`src/rtl/tx_symbol_mux_rr.sv`:
```
// Registered N-channel Tx symbol multiplexer: fixed-select or round-robin grant, valid/ready on all sides.
// Optional build macro TXMUX_PARITY_EN adds a registered even-parity output out_par.
module tx_symbol_mux_rr #(
    parameter  int W  = 2,
    parameter  int N  = 4,
    localparam int SW = $clog2(N)
) (
    input  logic           clk,
    input  logic           rst_n,
    input  logic           mode,
    input  logic [SW-1:0]  sel,
    input  logic [N*W-1:0] in_data,
    input  logic [N-1:0]   in_valid,
    output logic [N-1:0]   in_ready,
    output logic [W-1:0]   out_data,
    output logic [SW-1:0]  out_ch,
    output logic           out_valid,
    input  logic           out_ready
`ifdef TXMUX_PARITY_EN
    ,
    output logic           out_par
`endif
);

    logic          load;
    logic          grant_vld;
    logic [SW-1:0] grant_idx;
    logic [W-1:0]  grant_data;
    logic [SW-1:0] ptr;
    logic [SW-1:0] ptr_next;
    int            rr_idx;

    assign load = !out_valid || out_ready;

    // NOTE: every always_comb output gets a default first so no path leaves it unassigned (no latch).
    always_comb begin
        grant_vld  = 1'b0;
        grant_idx  = '0;
        grant_data = '0;
        rr_idx     = 0;
        if (!mode) begin
            // sel values with no matching channel simply never grant
            for (int i = 0; i < N; i++) begin
                if (sel == SW'(i) && in_valid[i]) begin
                    grant_vld  = 1'b1;
                    grant_idx  = SW'(i);
                    grant_data = in_data[i*W +: W];
                end
            end
        end else begin
            for (int k = 0; k < N; k++) begin
                rr_idx = (int'(ptr) + k) % N;
                if (!grant_vld && in_valid[rr_idx]) begin
                    grant_vld  = 1'b1;
                    grant_idx  = SW'(rr_idx);
                    grant_data = in_data[rr_idx*W +: W];
                end
            end
        end
    end

    assign ptr_next = (grant_idx == SW'(N-1)) ? '0 : grant_idx + 1'b1;

    // in_ready is forced low while reset is asserted, independent of the clock
    always_comb begin
        in_ready = '0;
        if (rst_n && load && grant_vld)
            in_ready[grant_idx] = 1'b1;
    end

    // NOTE: sequential state uses non-blocking assignments so all registers sample the same pre-edge values.
    always_ff @(posedge clk or negedge rst_n) begin
        if (!rst_n) begin
            out_data  <= '0;
            out_ch    <= '0;
            out_valid <= 1'b0;
            ptr       <= '0;
        end else if (load) begin
            if (grant_vld) begin
                out_data  <= grant_data;
                out_ch    <= grant_idx;
                out_valid <= 1'b1;
                if (mode)
                    ptr <= ptr_next;
            end else begin
                out_data  <= '0;
                out_valid <= 1'b0;
            end
        end
    end

`ifdef TXMUX_PARITY_EN
    always_ff @(posedge clk or negedge rst_n) begin
        if (!rst_n)
            out_par <= 1'b0;
        else if (load)
            out_par <= grant_vld ? ^grant_data : 1'b0;
    end
`endif

endmodule
```
`config.mk`:
```
export PLATFORM = asap7
export DESIGN_NAME = tx_symbol_mux_rr
export DESIGN_NICKNAME = d
export VERILOG_FILES = /design/src/rtl/tx_symbol_mux_rr.sv
export SDC_FILE = /design/constraint.sdc
export NUM_CORES = 1
export LEC_CHECK = 0
export BUFFER_PORTS_ARGS = -buffer_cell BUFx2_ASAP7_75t_R
export CORE_MARGIN = 1.2
export CORE_UTILIZATION = 25
export CORNER = BC
export DETAILED_ROUTE_END_ITERATION = 8
export PLACE_DENSITY = 0.43
export REMOVE_ABC_BUFFERS = 1
export SETUP_SLACK_MARGIN = 5.0
export SLEW_MARGIN = 20
export SYNTH_ARGS = -nofsm -noshare
export SYNTH_HDL_FRONTEND = slang
export SYNTH_SLANG_ARGS = --single-unit
```
`constraint.sdc`:
```
# times in ps, capacitances in fF
create_clock -name clk -period 200 [get_ports clk]
set_clock_uncertainty 5 [all_clocks]
set_input_delay 30 -clock clk [delete_from_list [all_inputs] [get_ports clk]]
set_output_delay 30 -clock clk [all_outputs]
set_load 1 [all_outputs]
```
Yosys cells after proc, flatten, opt, wreduce, memory -nomap -nowiden
Index checks and enable logic that the tools add are counted.
{"block": "totals", "register_bits": 7, "output_inout_bits": 9}
{"block": "op_classes", "mux": 46, "n_eq_ne": 4, "order_cmp": 6, "n_reduce_logical": 21, "addsub": 4, "bitwise_logic": 3, "shifts": 4}
{"operator": "$mux W2", "count": 18}
{"operator": "$shiftx A8 B4 Y2", "count": 4}
{"operator": "$mux W1", "count": 22}
{"operator": "$lt A3 B4 Y1 const B", "count": 3}
{"operator": "$logic_and A1 B1 Y1", "count": 10}
{"operator": "$bmux W1 S2", "count": 4}
{"operator": "$eq A2 B2 Y1 const B", "count": 3}
{"operator": "$lt A2 B3 Y1 const B", "count": 2}
{"operator": "$reduce_or A2 Y1", "count": 3}
{"operator": "$add A2 B1 Y2 const B", "count": 2}
{"operator": "$add A2 B2 Y2 const B", "count": 2}
{"operator": "$logic_not A1 Y1", "count": 4}
{"operator": "$mux W4", "count": 1}
{"operator": "$and A1 B1 Y1 const A", "count": 3}
{"operator": "$reduce_and A3 Y1", "count": 1}
{"operator": "$demux W1 S2", "count": 1}
{"operator": "$eq A2 B1 Y1 const B", "count": 1}
{"operator": "$ge A2 B1 Y1 const B", "count": 1}
{"operator": "$logic_not A2 Y1", "count": 1}
{"operator": "$reduce_and A2 Y1", "count": 1}
{"operator": "$logic_or A1 B1 Y1", "count": 1}

Longest topological paths before layout
Gate-level depths: netlist (run 1).
{"block": "logic_depth", "ltp_word": 22, "ltp_mapped": 8}

Worst setup path after synthesis (run 1)
No wires, ideal clock.
{"block": "synth_path", "path_type": "reg-to-output", "start": "register ptr[0]", "end": "output port in_ready[0]", "required_time_ps": 165.0, "path_slack_ps": -11.7, "arrival_time_ps": 176.7, "path_stages_with_launch": 8, "path_cell_list": "DFFASRHQNx1 BUFx6f BUFx3 OR4x1 NAND3x1 OA31x2 NOR2x1 AND2x2"}
{"block": "synth_between", "elab_chain_cells": 21}
{"item": "from (decl)", "line_no": "29", "rtl": "logic [SW-1:0] ptr;"}
{"item": "from (signal assigned)", "line_no": "84", "rtl": "ptr <= ptr_next;"}
{"item": "parallel branches: the longest is 20 deep, another holds $add A2 B1 Y2"}
{"item": "$mux W4 *", "line_no": "67", "rtl": "if (rst_n && load && grant_vld)"}
{"item": "to (decl)", "line_no": "14", "rtl": "output logic [N-1:0] in_ready,"}
Mark *: on every way between the ends. The select of a mux whose other input is x is not followed.

Worst setup path in the final report (run 1)
{"block": "layout_path", "start": "register ptr[0]", "end": "output port in_ready[2]"}
Same word-level chain as after synthesis.

==> results of run 1 <==
[cell usage in the layout, fill, tap and decap left out, drive strengths merged]
cell type  instances
AND2              14
AND3              13
AND4               2
AND5               1
AO21              14
AO22               2
AO221              1
AO31               1
AO32               3
AOI21              6
AOI211             4
AOI22              1
AOI221             1
BUF               79
DFFASRHQN          7
INV               18
NAND2             11
NAND3              2
NOR2              15
NOR3               1
OA21              11
OA211             12
OA31               1
OAI21              1
OAI22              1
OR2                3
OR3                5
OR4                6
TIEHI              7
[critical path: stages, from the launching register on]
cell	delay (ps)
DFFASRHQNx1	49
BUFx6f	21
AND3x1	13
OR3x1	24
AOI211x1	14
AO21x2	25
AND3x1	19
BUFx2	13
[repair_timing]
| action | CTS | global route |
|---|---|---|
| pin swaps | 4 | 1 |
| setup buffers | 5 | 2 |
| hold endpoints to repair | 7 | 0 |
| hold buffers | 1 | 0 |
| setup endpoints to repair | 9 | 9 |
| gates resized for setup | 12 | 3 |
[cells in the mapped netlist (4+ instances only)]
cell	count
INVx1	15
OA211x2	12
AOI211x1	4
AOI21x1	6
OA21x2	11
OR4x1	6
DFFASRHQNx1	7
OR3x1	5
BUFx6f	4
AO21x1	11
AND2x2	10
NAND2x1	11
NOR2x1	14
AND3x1	13
AND2x4	4
[sequential cells by signal, indices dropped and copies added, names as in the netlist]
| name | count |
|---|---|
| out_ch | 2 |
| ptr | 2 |
| out_valid | 1 |
| out_data | 2 |
[power breakdown]
group / internal [W] / switching [W]
logic: 0.000260 / 0.000214
clock network: 0.0000534 / 0.0000216
registers: 0.0000704 / 0.00000849
total: 0.000384 / 0.000244
[worst min-delay path by stage]
stage                       end  slack, ps  cells after the start
global placement    out_data[1]         30                      1
floorplan             out_ch[0]          8                      0
global route        out_data[0]          5                      2
detailed placement  out_data[0]         30                      1
finish              out_data[0]          5                      2
CTS                 out_data[0]          5                      2
[stage by stage]
| step | cell area [µm²] | total power [W] | setup TNS (ps) |
|---|---|---|---|
| floorplan | 17.9 | 0.000367 | -926 |
| global placement | 25.4 | 0.000514 | -105 |
| detailed placement | 25.4 | 0.000512 | -107 |
| CTS | 26.7 | 0.000619 | -201 |
| global route | 27.0 | 0.000654 | -304 |
| finish | 27.0 | 0.000628 | -246 |
[area by class of cell]
type / instances / area share [%]
well taps: 62 / 6.68
inverters: 18 / 3.18
multi-input cells: 132 / 52.4
tie cells: 7 / 1.13
clock buffers: 4 / 1.67
flip-flops and latches: 7 / 9.81
repair buffers: 75 / 25.1
[cell families after synthesis]
logic type	synth area share [%]
AO/OA/AOI/OAI	36.9
buffers and inverters	12.0
flip-flops	13.9
other	0.229
AND/OR/NAND/NOR	36.9
[routing by layer]
metal	GRT usage (%)	wire, µm
M5	1.14	10
M4	1.49	38
M2	11.8	210
M3	9.51	227
M6	0	0
M7	0	0
==> impl_results.md, run 1 <==
* Core area at 72.3 µm²
* Final Hold Viols at 0
* Ys flop type: DFFASRHQNx1
* Synthesized instance count at 170
* Initial Util at 26.4%
* Largest net degree at the start of global routing at 16
* DP Cell Count at 293
* Vias in the first global route at 1709
* Flop2flop setup slack at -32 ps
* Critical path class: reg2out
* Clock sinks at 7
* Worst-path clk slew at 12 ps
* Final non-filler cell total at 305
* Worst min path class: in2async
* Total Routed Length at 487 µm
* Register bit total from synthesis at 7
* Final nets at 262
* Die area at 124 µm²
* Multi-input logic area at 14.2 µm²
* Post-DP HPWL at 425 µm
* N_diodes at 0
* Chip Width at 11.1 µm
* Cells on worst reg2reg path at 10
* Ys async rst share at 100%
* Syn avg cell area at 0.112 µm²
* Mapped Area at 19.1 µm²
* Row count at 31
* CTS H-tree lvls at 1
* Fin crit period at 245 ps
* Fin worst setup slack at -44.6 ps
* Critical path endpoint category: primary output
* Final setup violation count at 9
* DR vias/cell at 5.79
* FF-to-FF End: out_data[1]
* Maximum vdd drop at 4.48 mV
* Routed vias at 1765
* Filler cells at 418
* Final ANT Viol Nets at 0
* Worst Path Max Fanout at 10
* PwrDens at 23200 nW/µm²
* Worst flop-to-flop path startpoint: ptr[0]
* Crit path to: in_ready[2]
* Worst Path Required at 165 ps
* DRC violations left at 0
* Global route overflow at 0
* Crit share post-route at 122%
* Clock buffer depth at 2
* Final core occ at 37.4%
* Leakage at 16.9 nW
* Pre-CTS setup slack at -20.4 ps
* RePlAce Congestion at 0.564
* Maxcap violations at 0
* Initial DRC count at 50
* Leading area contributor after synthesis: DFFASRHQNx1
* Clock Latency Late Sink at 28 ps
* Unrepaired setup endpoints after global routing: true
* Slew Limit Headroom at 90.3%
* Die height at 11.1 µm
* Failing checks: setup timing
* Reg area at 2.65 µm²
* Post-synth top area share at 13.9%
* Slew Limit Fails at 0
* Critical Path AT at 210 ps
* I/O pin count at 27
* Synth top area cells: DFFASRHQNx1 (14%), OA211x2 (7.3%), NOR2x1 (6.4%), AND3x1 (6.0%), OA21x2 (5.9%)
* Layout cell share with drive strength beyond 1 at 55.1%
* Hold slack at 4.98 ps
* Area grow syn2layout at 41.8%
* Worst-Margin Slew at 31.1 ps
* CTS buffer count at 3
* Overall routing resource usage at 4.95%
* Root Driver: BUFx2
* Yosys synthesis warning count at 1
* Crit path from: ptr[0]
* 1st-pass router iterations at 3
* Unique cell type count in the Yosys netlist at 38
* Status: finished, violations left
* Sequential fraction of the synthesis area at 13.9%
* Mean routed wirelength per cell at 1.60 µm
* Fmax at 4.09 GHz
* CP Launch Type: flop
* Global-route wire length before repair at 804 µm
* Port bufs at 26
* CTS tree: done
No activity file was read; power rests on OpenSTA's default activity.
==> inputs of run 2 (changes only) <==
Settings changed: TNS_END_PERCENT set to 30.
==> run 2 against run 1 <==
The run still ends with setup timing unresolved; critical path depth unchanged; via count up 1.1%; cell area down 1.2%; global-route usage about the same; sequential power about the same; combinational power down 3%; non-clock buffer count down 2; final cell count down 0.66%; register-to-register slack about the same; highest routed layer unchanged.
==> impl_results.md, run 2 (same netlist as run 1, synthesis figures left out) <==
* Status: finished, violations left (unchanged)
* Failing checks: setup timing (unchanged)
* Row count at 31 (unchanged)
* Crit path to: in_ready[2] (unchanged)
* Global route overflow at 0 (unchanged)
* Chip Width at 11.1 µm (unchanged)
* CTS H-tree lvls at 1 (unchanged)
* Initial Util at 26.4% (unchanged)
* Area grow syn2layout at 40.1% (was 41.8%)
* M4 usage at 1.56% (was 1.49%)
* Final ANT Viol Nets at 0 (unchanged)
* Fin crit period at 244 ps (was 245 ps)
* Worst-Margin Slew at 30.9 ps (was 31.1 ps)
* Clock network fraction of total power at 12.2% (was 11.9%)
* Crit share post-route at 122% (about the same)
* Design Area, Final at 26.7 µm² (was 27.0 µm²)
* Global-route wire length before repair at 801 µm (was 804 µm)
* Vias in the first global route at 1697 (was 1709)
* Most frequent cells in the layout: BUFx3 (41), BUFx2 (28), INVx1 (14), NOR2x1 (14), AND3x1 (13) (was BUFx3 (43), BUFx2 (27), INVx1 (14), NOR2x1 (14))
* Final Power at 0.000614 W (was 0.000628 W)
* Die height at 11.1 µm (unchanged)
* Die area at 124 µm² (unchanged)
* Fmax at 4.10 GHz (was 4.09 GHz)
* RePlAce Congestion at 0.564 (unchanged)
* Filler cells at 417 (was 418)
* Reg area at 2.65 µm² (unchanged)
* Overall routing resource usage at 4.92% (was 4.95%)
* FF-to-FF End: out_data[0] (was out_data[1])
* GRT busiest layer: M2 (unchanged)
* Mean routed wirelength per cell at 1.60 µm (about the same)
* Maximum vdd drop at 4.46 mV (was 4.48 mV)
* CP Launch Type: flop (unchanged)
* Slew Limit Headroom at 90.3% (about the same)
* Critical path class: reg2out (unchanged)
* Port bufs at 26 (unchanged)
* 1st-pass router iterations at 2 (was 3)
* Worst flop-to-flop path startpoint: ptr[0] (unchanged)
* Final Hold Viols at 0 (unchanged)
* Gate power share at 75.0% (was 75.5%)
* Crit path from: ptr[0] (unchanged)
* Initial DRC count at 47 (was 50)
* Worst Path Required at 165 ps (about the same)
* Sequential power share at 12.8% (was 12.6%)
* Cells on worst reg2reg path at 10 (unchanged)
* PwrDens at 23000 nW/µm² (was 23200 nW/µm²)
* Slew Limit Fails at 0 (unchanged)
* Fin worst setup slack at -44.1 ps (was -44.6 ps)
* Root Driver: BUFx2 (unchanged)
* Maxcap violations at 0 (unchanged)
* Placed instance area at 25.4 µm² (unchanged)
* Critical Path AT at 209 ps (was 210 ps)
* Clock Latency Late Sink at 28 ps (about the same)
* Switching fraction of total power at 39.1% (was 38.9%)
* N_diodes at 0 (unchanged)
* CTS tree: done (unchanged)
* GR Util M3 at 9.41% (was 9.51%)
* P_int at 0.000374 W (was 0.000384 W)
* Routed vias at 1785 (was 1765)
* Psw at 0.000240 W (was 0.000244 W)
* Leakage at 16.5 nW (was 16.9 nW)
* Clock buffer depth at 2 (unchanged)
* Critical path endpoint category: primary output (unchanged)
* Worst min path class: in2async (unchanged)
* M2 Resource Use GR at 11.7% (was 11.8%)
* Largest regs: out_ch (2), out_data (2), ptr (2) (unchanged)
* Post-DP HPWL at 425 µm (unchanged)
* Worst Path Max Fanout at 10 (unchanged)
* Flop2flop setup slack at -33 ps (was -32 ps)
* Largest net degree at the start of global routing at 16 (unchanged)
* DRC violations left at 0 (unchanged)
* Unrepaired setup endpoints after global routing: true (unchanged)
* Clock sinks at 7 (unchanged)
* DR vias/cell at 5.89 (was 5.79)
* Layout cell share with drive strength beyond 1 at 53.9% (was 55.1%)
* I/O pin count at 27 (unchanged)
* Final nets at 260 (was 262)
* Total Routed Length at 484 µm (was 487 µm)
* Multi-input logic area at 14.1 µm² (was 14.2 µm²)
* Core area at 72.3 µm² (unchanged)
* Commonest non-fill, non-tap cell in the layout: BUFx3 (unchanged)
* Final setup violation count at 6 (was 9)
* Worst-path clk slew at 12 ps (about the same)
* CTS buffer count at 3 (unchanged)
-- run 2: cell count changes in the layout (fill, tap and decap cells not counted) --
cell / delta
NAND2x1: +1
NAND2x2: -1
AND3x1: +1
BUFx3: -2
BUFx2: +1
AND3x2: -1
BUFx6f: -1
-- run 2: cell type report --
cell class	instances	area share [%]
Clock buffer	4	1.69
Inverter	18	3.22
Multi-Input combinational cell	132	52.8
Sequential cell	7	9.93
Tap cell	62	6.76
Tie cell	7	1.15
Timing Repair Buffer	73	24.5
-- run 2: worst min-delay path by stage --
| stage | start | to | slack, ps | cells past startpoint |
|---|---|---|---|---|
| after floorplan | rst_n | out_ch[0] | 8 | 0 |
| after global placement | rst_n | out_data[1] | 30 | 1 |
| after detailed placement | rst_n | out_data[0] | 30 | 1 |
| after CTS | rst_n | out_data[0] | 5 | 2 |
| after global routing | rst_n | out_data[0] | 5 | 2 |
| final | rst_n | out_data[0] | 5 | 2 |
-- run 2: power groups by stage --
stage	Sequential [W]	Clock (W)	Combinational (W)
global route	0.0000796	0.0000769	0.000484
finish	0.0000789	0.0000748	0.000461
global placement	0.0000786	0	0.000436
floorplan	0.000114	0	0.000253
detailed placement	0.0000787	0	0.000434
CTS	0.0000790	0.0000754	0.000459
-- run 2: metal layers --
layer	routed length (µm)	vias to the layer above	share of wire (%)
M7	0	-	0
M6	0	0	0
M5	10	0	2.1
M4	42	10	8.7
M3	223	83	46
M2	208	948	43
M1	-	744	-
-- run 2: timing repair --
action	CTS	global route
pin swaps	6	1
endpoints found under the hold margin	7	0
setup buffers	4	1
hold buffers	1	0
gates resized for setup	10	1
endpoints found under the setup margin	9	9
-- run 2: per-stage QoR --
step | setup WS [ps] | hold WS, ps | util, % | setup TNS, ps | std cells
2_1_floorplan | -111 | 8.10 | - | -926 | 164
3_3_place_gp | -20.6 | 29.9 | 35.1 | -105 | 293
3_5_place_dp | -20.4 | 29.9 | 35.1 | -107 | 293
4_1_cts | -44.1 | 5.28 | 36.8 | -200 | 302
5_1_grt | -51.4 | 5.49 | 37.0 | -276 | 303
6_report | -44.1 | 4.85 | 37.0 | -228 | 303
-- run 2: critical path, stage by stage, from the launching register on --
cell and delay (ps):
DFFASRHQNx1 49, BUFx6f 21, AND3x1 13, OR3x1 24, AOI211x1 14, AO21x2 25, AND3x1 19, BUFx2 13
==> inputs of run 3 (changes only) <==
Settings changed: PLACE_DENSITY 0.43 to 0.42, RECOVER_POWER set to 50.
Clock period 200 ps to 270 ps, I/O delays scaled along.
==> run 3 against run 2 <==
The flow now finishes without violations; via count shrank 5.4%; hold slack improved by 0.98 ps; core utilization is 4.5 points lower; sequential cell count unchanged; global-route usage fell by 0.19 points; final cell count fell by 10%; critical endpoint is now in_ready[0]; sequential share of layout area increased by 1.4 points; critical path depth is the same; combinational power shrank 34%; wire length down 1.0%; power fell by 35%; register-to-register slack improved by 79 ps.
==> impl_results.md, run 3 (same netlist as run 1, synthesis figures left out) <==
* Routed wl M3 at 213 µm (was 223 µm)
* Critical path cell sequence: BUFx6f -> OR4x1 -> NAND3x1 -> OA31x2 -> NOR2x1 -> AND2x2 -> BUFx3 (was BUFx6f -> AND3x1 -> OR3x1 -> AOI211x1 -> AO21x2 -> AND3x1 -> BUFx2)
* Global-route wire length before repair at 761 µm (was 801 µm)
* FF-to-FF End: out_data[1] (was out_data[0])
* Worst-Margin Slew at 40.1 ps (was 30.9 ps)
* CTS buffer count at 3 (unchanged)
* Mean routed wirelength per cell at 1.76 µm (was 1.60 µm)
* Status: finished, final reports clean (was finished, violations left)
* Largest regs: out_ch (2), out_data (2), ptr (2) (unchanged)
* Unrepaired setup endpoints after global routing: true (unchanged)
* Fin worst setup slack at 6.75 ps (was -44.1 ps)
* N_diodes at 0 (unchanged)
* Worst flop-to-flop path startpoint: ptr[0] (unchanged)
* M2 Wirelength at 219 µm (was 208 µm)
* Max incr delay on CP at 55 ps (was 49 ps)
* Critical path class: reg2out (unchanged)
* DR vias/cell at 6.21 (was 5.89)
* Slew Limit Headroom at 87.5% (was 90.3%)
* Commonest non-fill, non-tap cell in the layout: BUFx2 (was BUFx3)
* Critical path endpoint category: primary output (unchanged)
* RePlAce Congestion at 0.513 (was 0.564)
* Routed vias at 1688 (was 1785)
* I/O pin count at 27 (unchanged)
* CP Launch Type: flop (unchanged)
* Worst min path class: in2async (unchanged)
* Largest net degree at the start of global routing at 15 (was 16)
* Clock buffer depth at 2 (unchanged)
* Global route overflow at 0 (unchanged)
* Final nets at 229 (was 260)
* CP max stage cell: DFFASRHQNx1 (unchanged)
* Reg area at 2.65 µm² (unchanged)
* Maxcap violations at 0 (unchanged)
* Fin crit period at 263 ps
* PwrDens at 16900 nW/µm² (was 23000 nW/µm²)
* Critical Path AT at 218 ps (was 209 ps)
* Initial DRC count at 67 (was 47)
* Port bufs at 26 (unchanged)
* 1st-pass router iterations at 3 (was 2)
* Clock Latency Late Sink at 28 ps (about the same)
* Overall routing resource usage at 4.73% (was 4.92%)
* Flop2flop setup slack at 46 ps (was -33 ps)
* Post-route setup TNS at 0 ps (was -228 ps)
* Layout cell share with drive strength beyond 1 at 47.6% (was 53.9%)
* Post-DP HPWL at 390 µm (was 425 µm)
* Total Routed Length at 479 µm (was 484 µm)
* Crit path from: ptr[0] (unchanged)
* Core area at 72.3 µm² (unchanged)
* Root Driver: BUFx2 (unchanged)
* Pre-CTS setup slack at 20.3 ps (was -20.4 ps)
* Cells on worst reg2reg path at 8 (was 10)
* Number of hold buffers added after cts at 0 (was 1)
* Hold slack at 5.83 ps (was 4.85 ps)
* Design Area, Final at 23.4 µm² (was 26.7 µm²)
* Most frequent cells in the layout: BUFx2 (30), NOR2x1 (14), BUFx3 (14) (was BUFx3 (41), BUFx2 (28), INVx1 (14), NOR2x1 (14), AND3x1 (13))
* Worst Path Max Fanout at 6 (was 10)
* Row count at 31 (unchanged)
* DRC violations left at 0 (unchanged)
* Final ANT Viol Nets at 0 (unchanged)
* Area grow syn2layout at 22.9% (was 40.1%)
* Die area at 124 µm² (unchanged)
* Fmax at 3.80 GHz
* CTS tree: done (unchanged)
* Maximum vdd drop at 2.25 mV (was 4.46 mV)
* Final Hold Viols at 0 (unchanged)
* Multi-input logic area at 14.1 µm² (unchanged)
* Worst-path clk slew at 12 ps (about the same)
* Routed wl M4 at 39 µm (was 42 µm)
* Crit share post-route at 97.5%
* CTS H-tree lvls at 1 (unchanged)
* Crit path max-delay family: simple AND/OR/NAND/NOR gates (unchanged)
* Die height at 11.1 µm (unchanged)
* Chip Width at 11.1 µm (unchanged)
* Vias in the first global route at 1530 (was 1697)
* Initial Util at 26.4% (unchanged)
* Filler cells at 386 (was 417)
* Final setup violation count at 0 (was 6)
* Slew Limit Fails at 0 (unchanged)
* Placed instance area at 22.3 µm² (was 25.4 µm²)
* Clock sinks at 7 (unchanged)
* Worst path bufs/invs at 2 (unchanged)
* Leakage at 13.5 nW (was 16.5 nW)
* Worst Path Required at 225 ps (was 165 ps)
run 3: cell count changes in the layout (fill, tap and decap cells not counted), sizes merged:
cell  before  now
BUF       77   46
run 3: area by class of cell:
type                       instances  area share (%)
tie                                7            1.31
tap                               62            7.71
timing repair buffer              42            14.6
multi-input combinational        132            60.1
sequential                         7            11.3
inverter                          18            3.73
clock buffer                       4            1.24
run 3: worst max path at each step:
| stage | endpoint | cells after the start |
|---|---|---|
| 2_1_floorplan | in_ready[0] | 6 |
| 3_3_place_gp | in_ready[2] | 8 |
| 3_5_place_dp | in_ready[2] | 8 |
| 4_1_cts | in_ready[2] | 7 |
| 5_1_grt | in_ready[0] | 7 |
| 6_report | in_ready[0] | 7 |
run 3: through the flow:
step,instances,power (W),utilization [%]
2_1_floorplan,164,0.000272,-
3_3_place_gp,259,0.000335,30.8
3_5_place_dp,259,0.000334,30.8
4_1_cts,269,0.000388,32.0
5_1_grt,272,0.000415,32.4
6_report,272,0.000396,32.4
run 3: layer usage:
metal,share of wire [%],track usage (%),vias up
M7,0,0,-
M6,0,0,0
M5,1.5,0.975,0
M4,8.1,1.04,8
M3,44,8.84,94
M2,46,12.0,904
M1,-,-,682
run 3: repair_timing:
| item | CTS | global route |
|---|---|---|
| setup endpoints to repair | 4 | 3 |
| pin swaps | 0 | 10 |
| gates resized for setup | 2 | 3 |
| setup buffers | 5 | 2 |
| gates cloned | 1 | 1 |
run 3: where the power goes:
part	switching, W	internal, W
Clock	0.0000150	0.0000195
Sequential	0.00000712	0.0000522
Combinational	0.000149	0.000154
Total	0.000171	0.000226
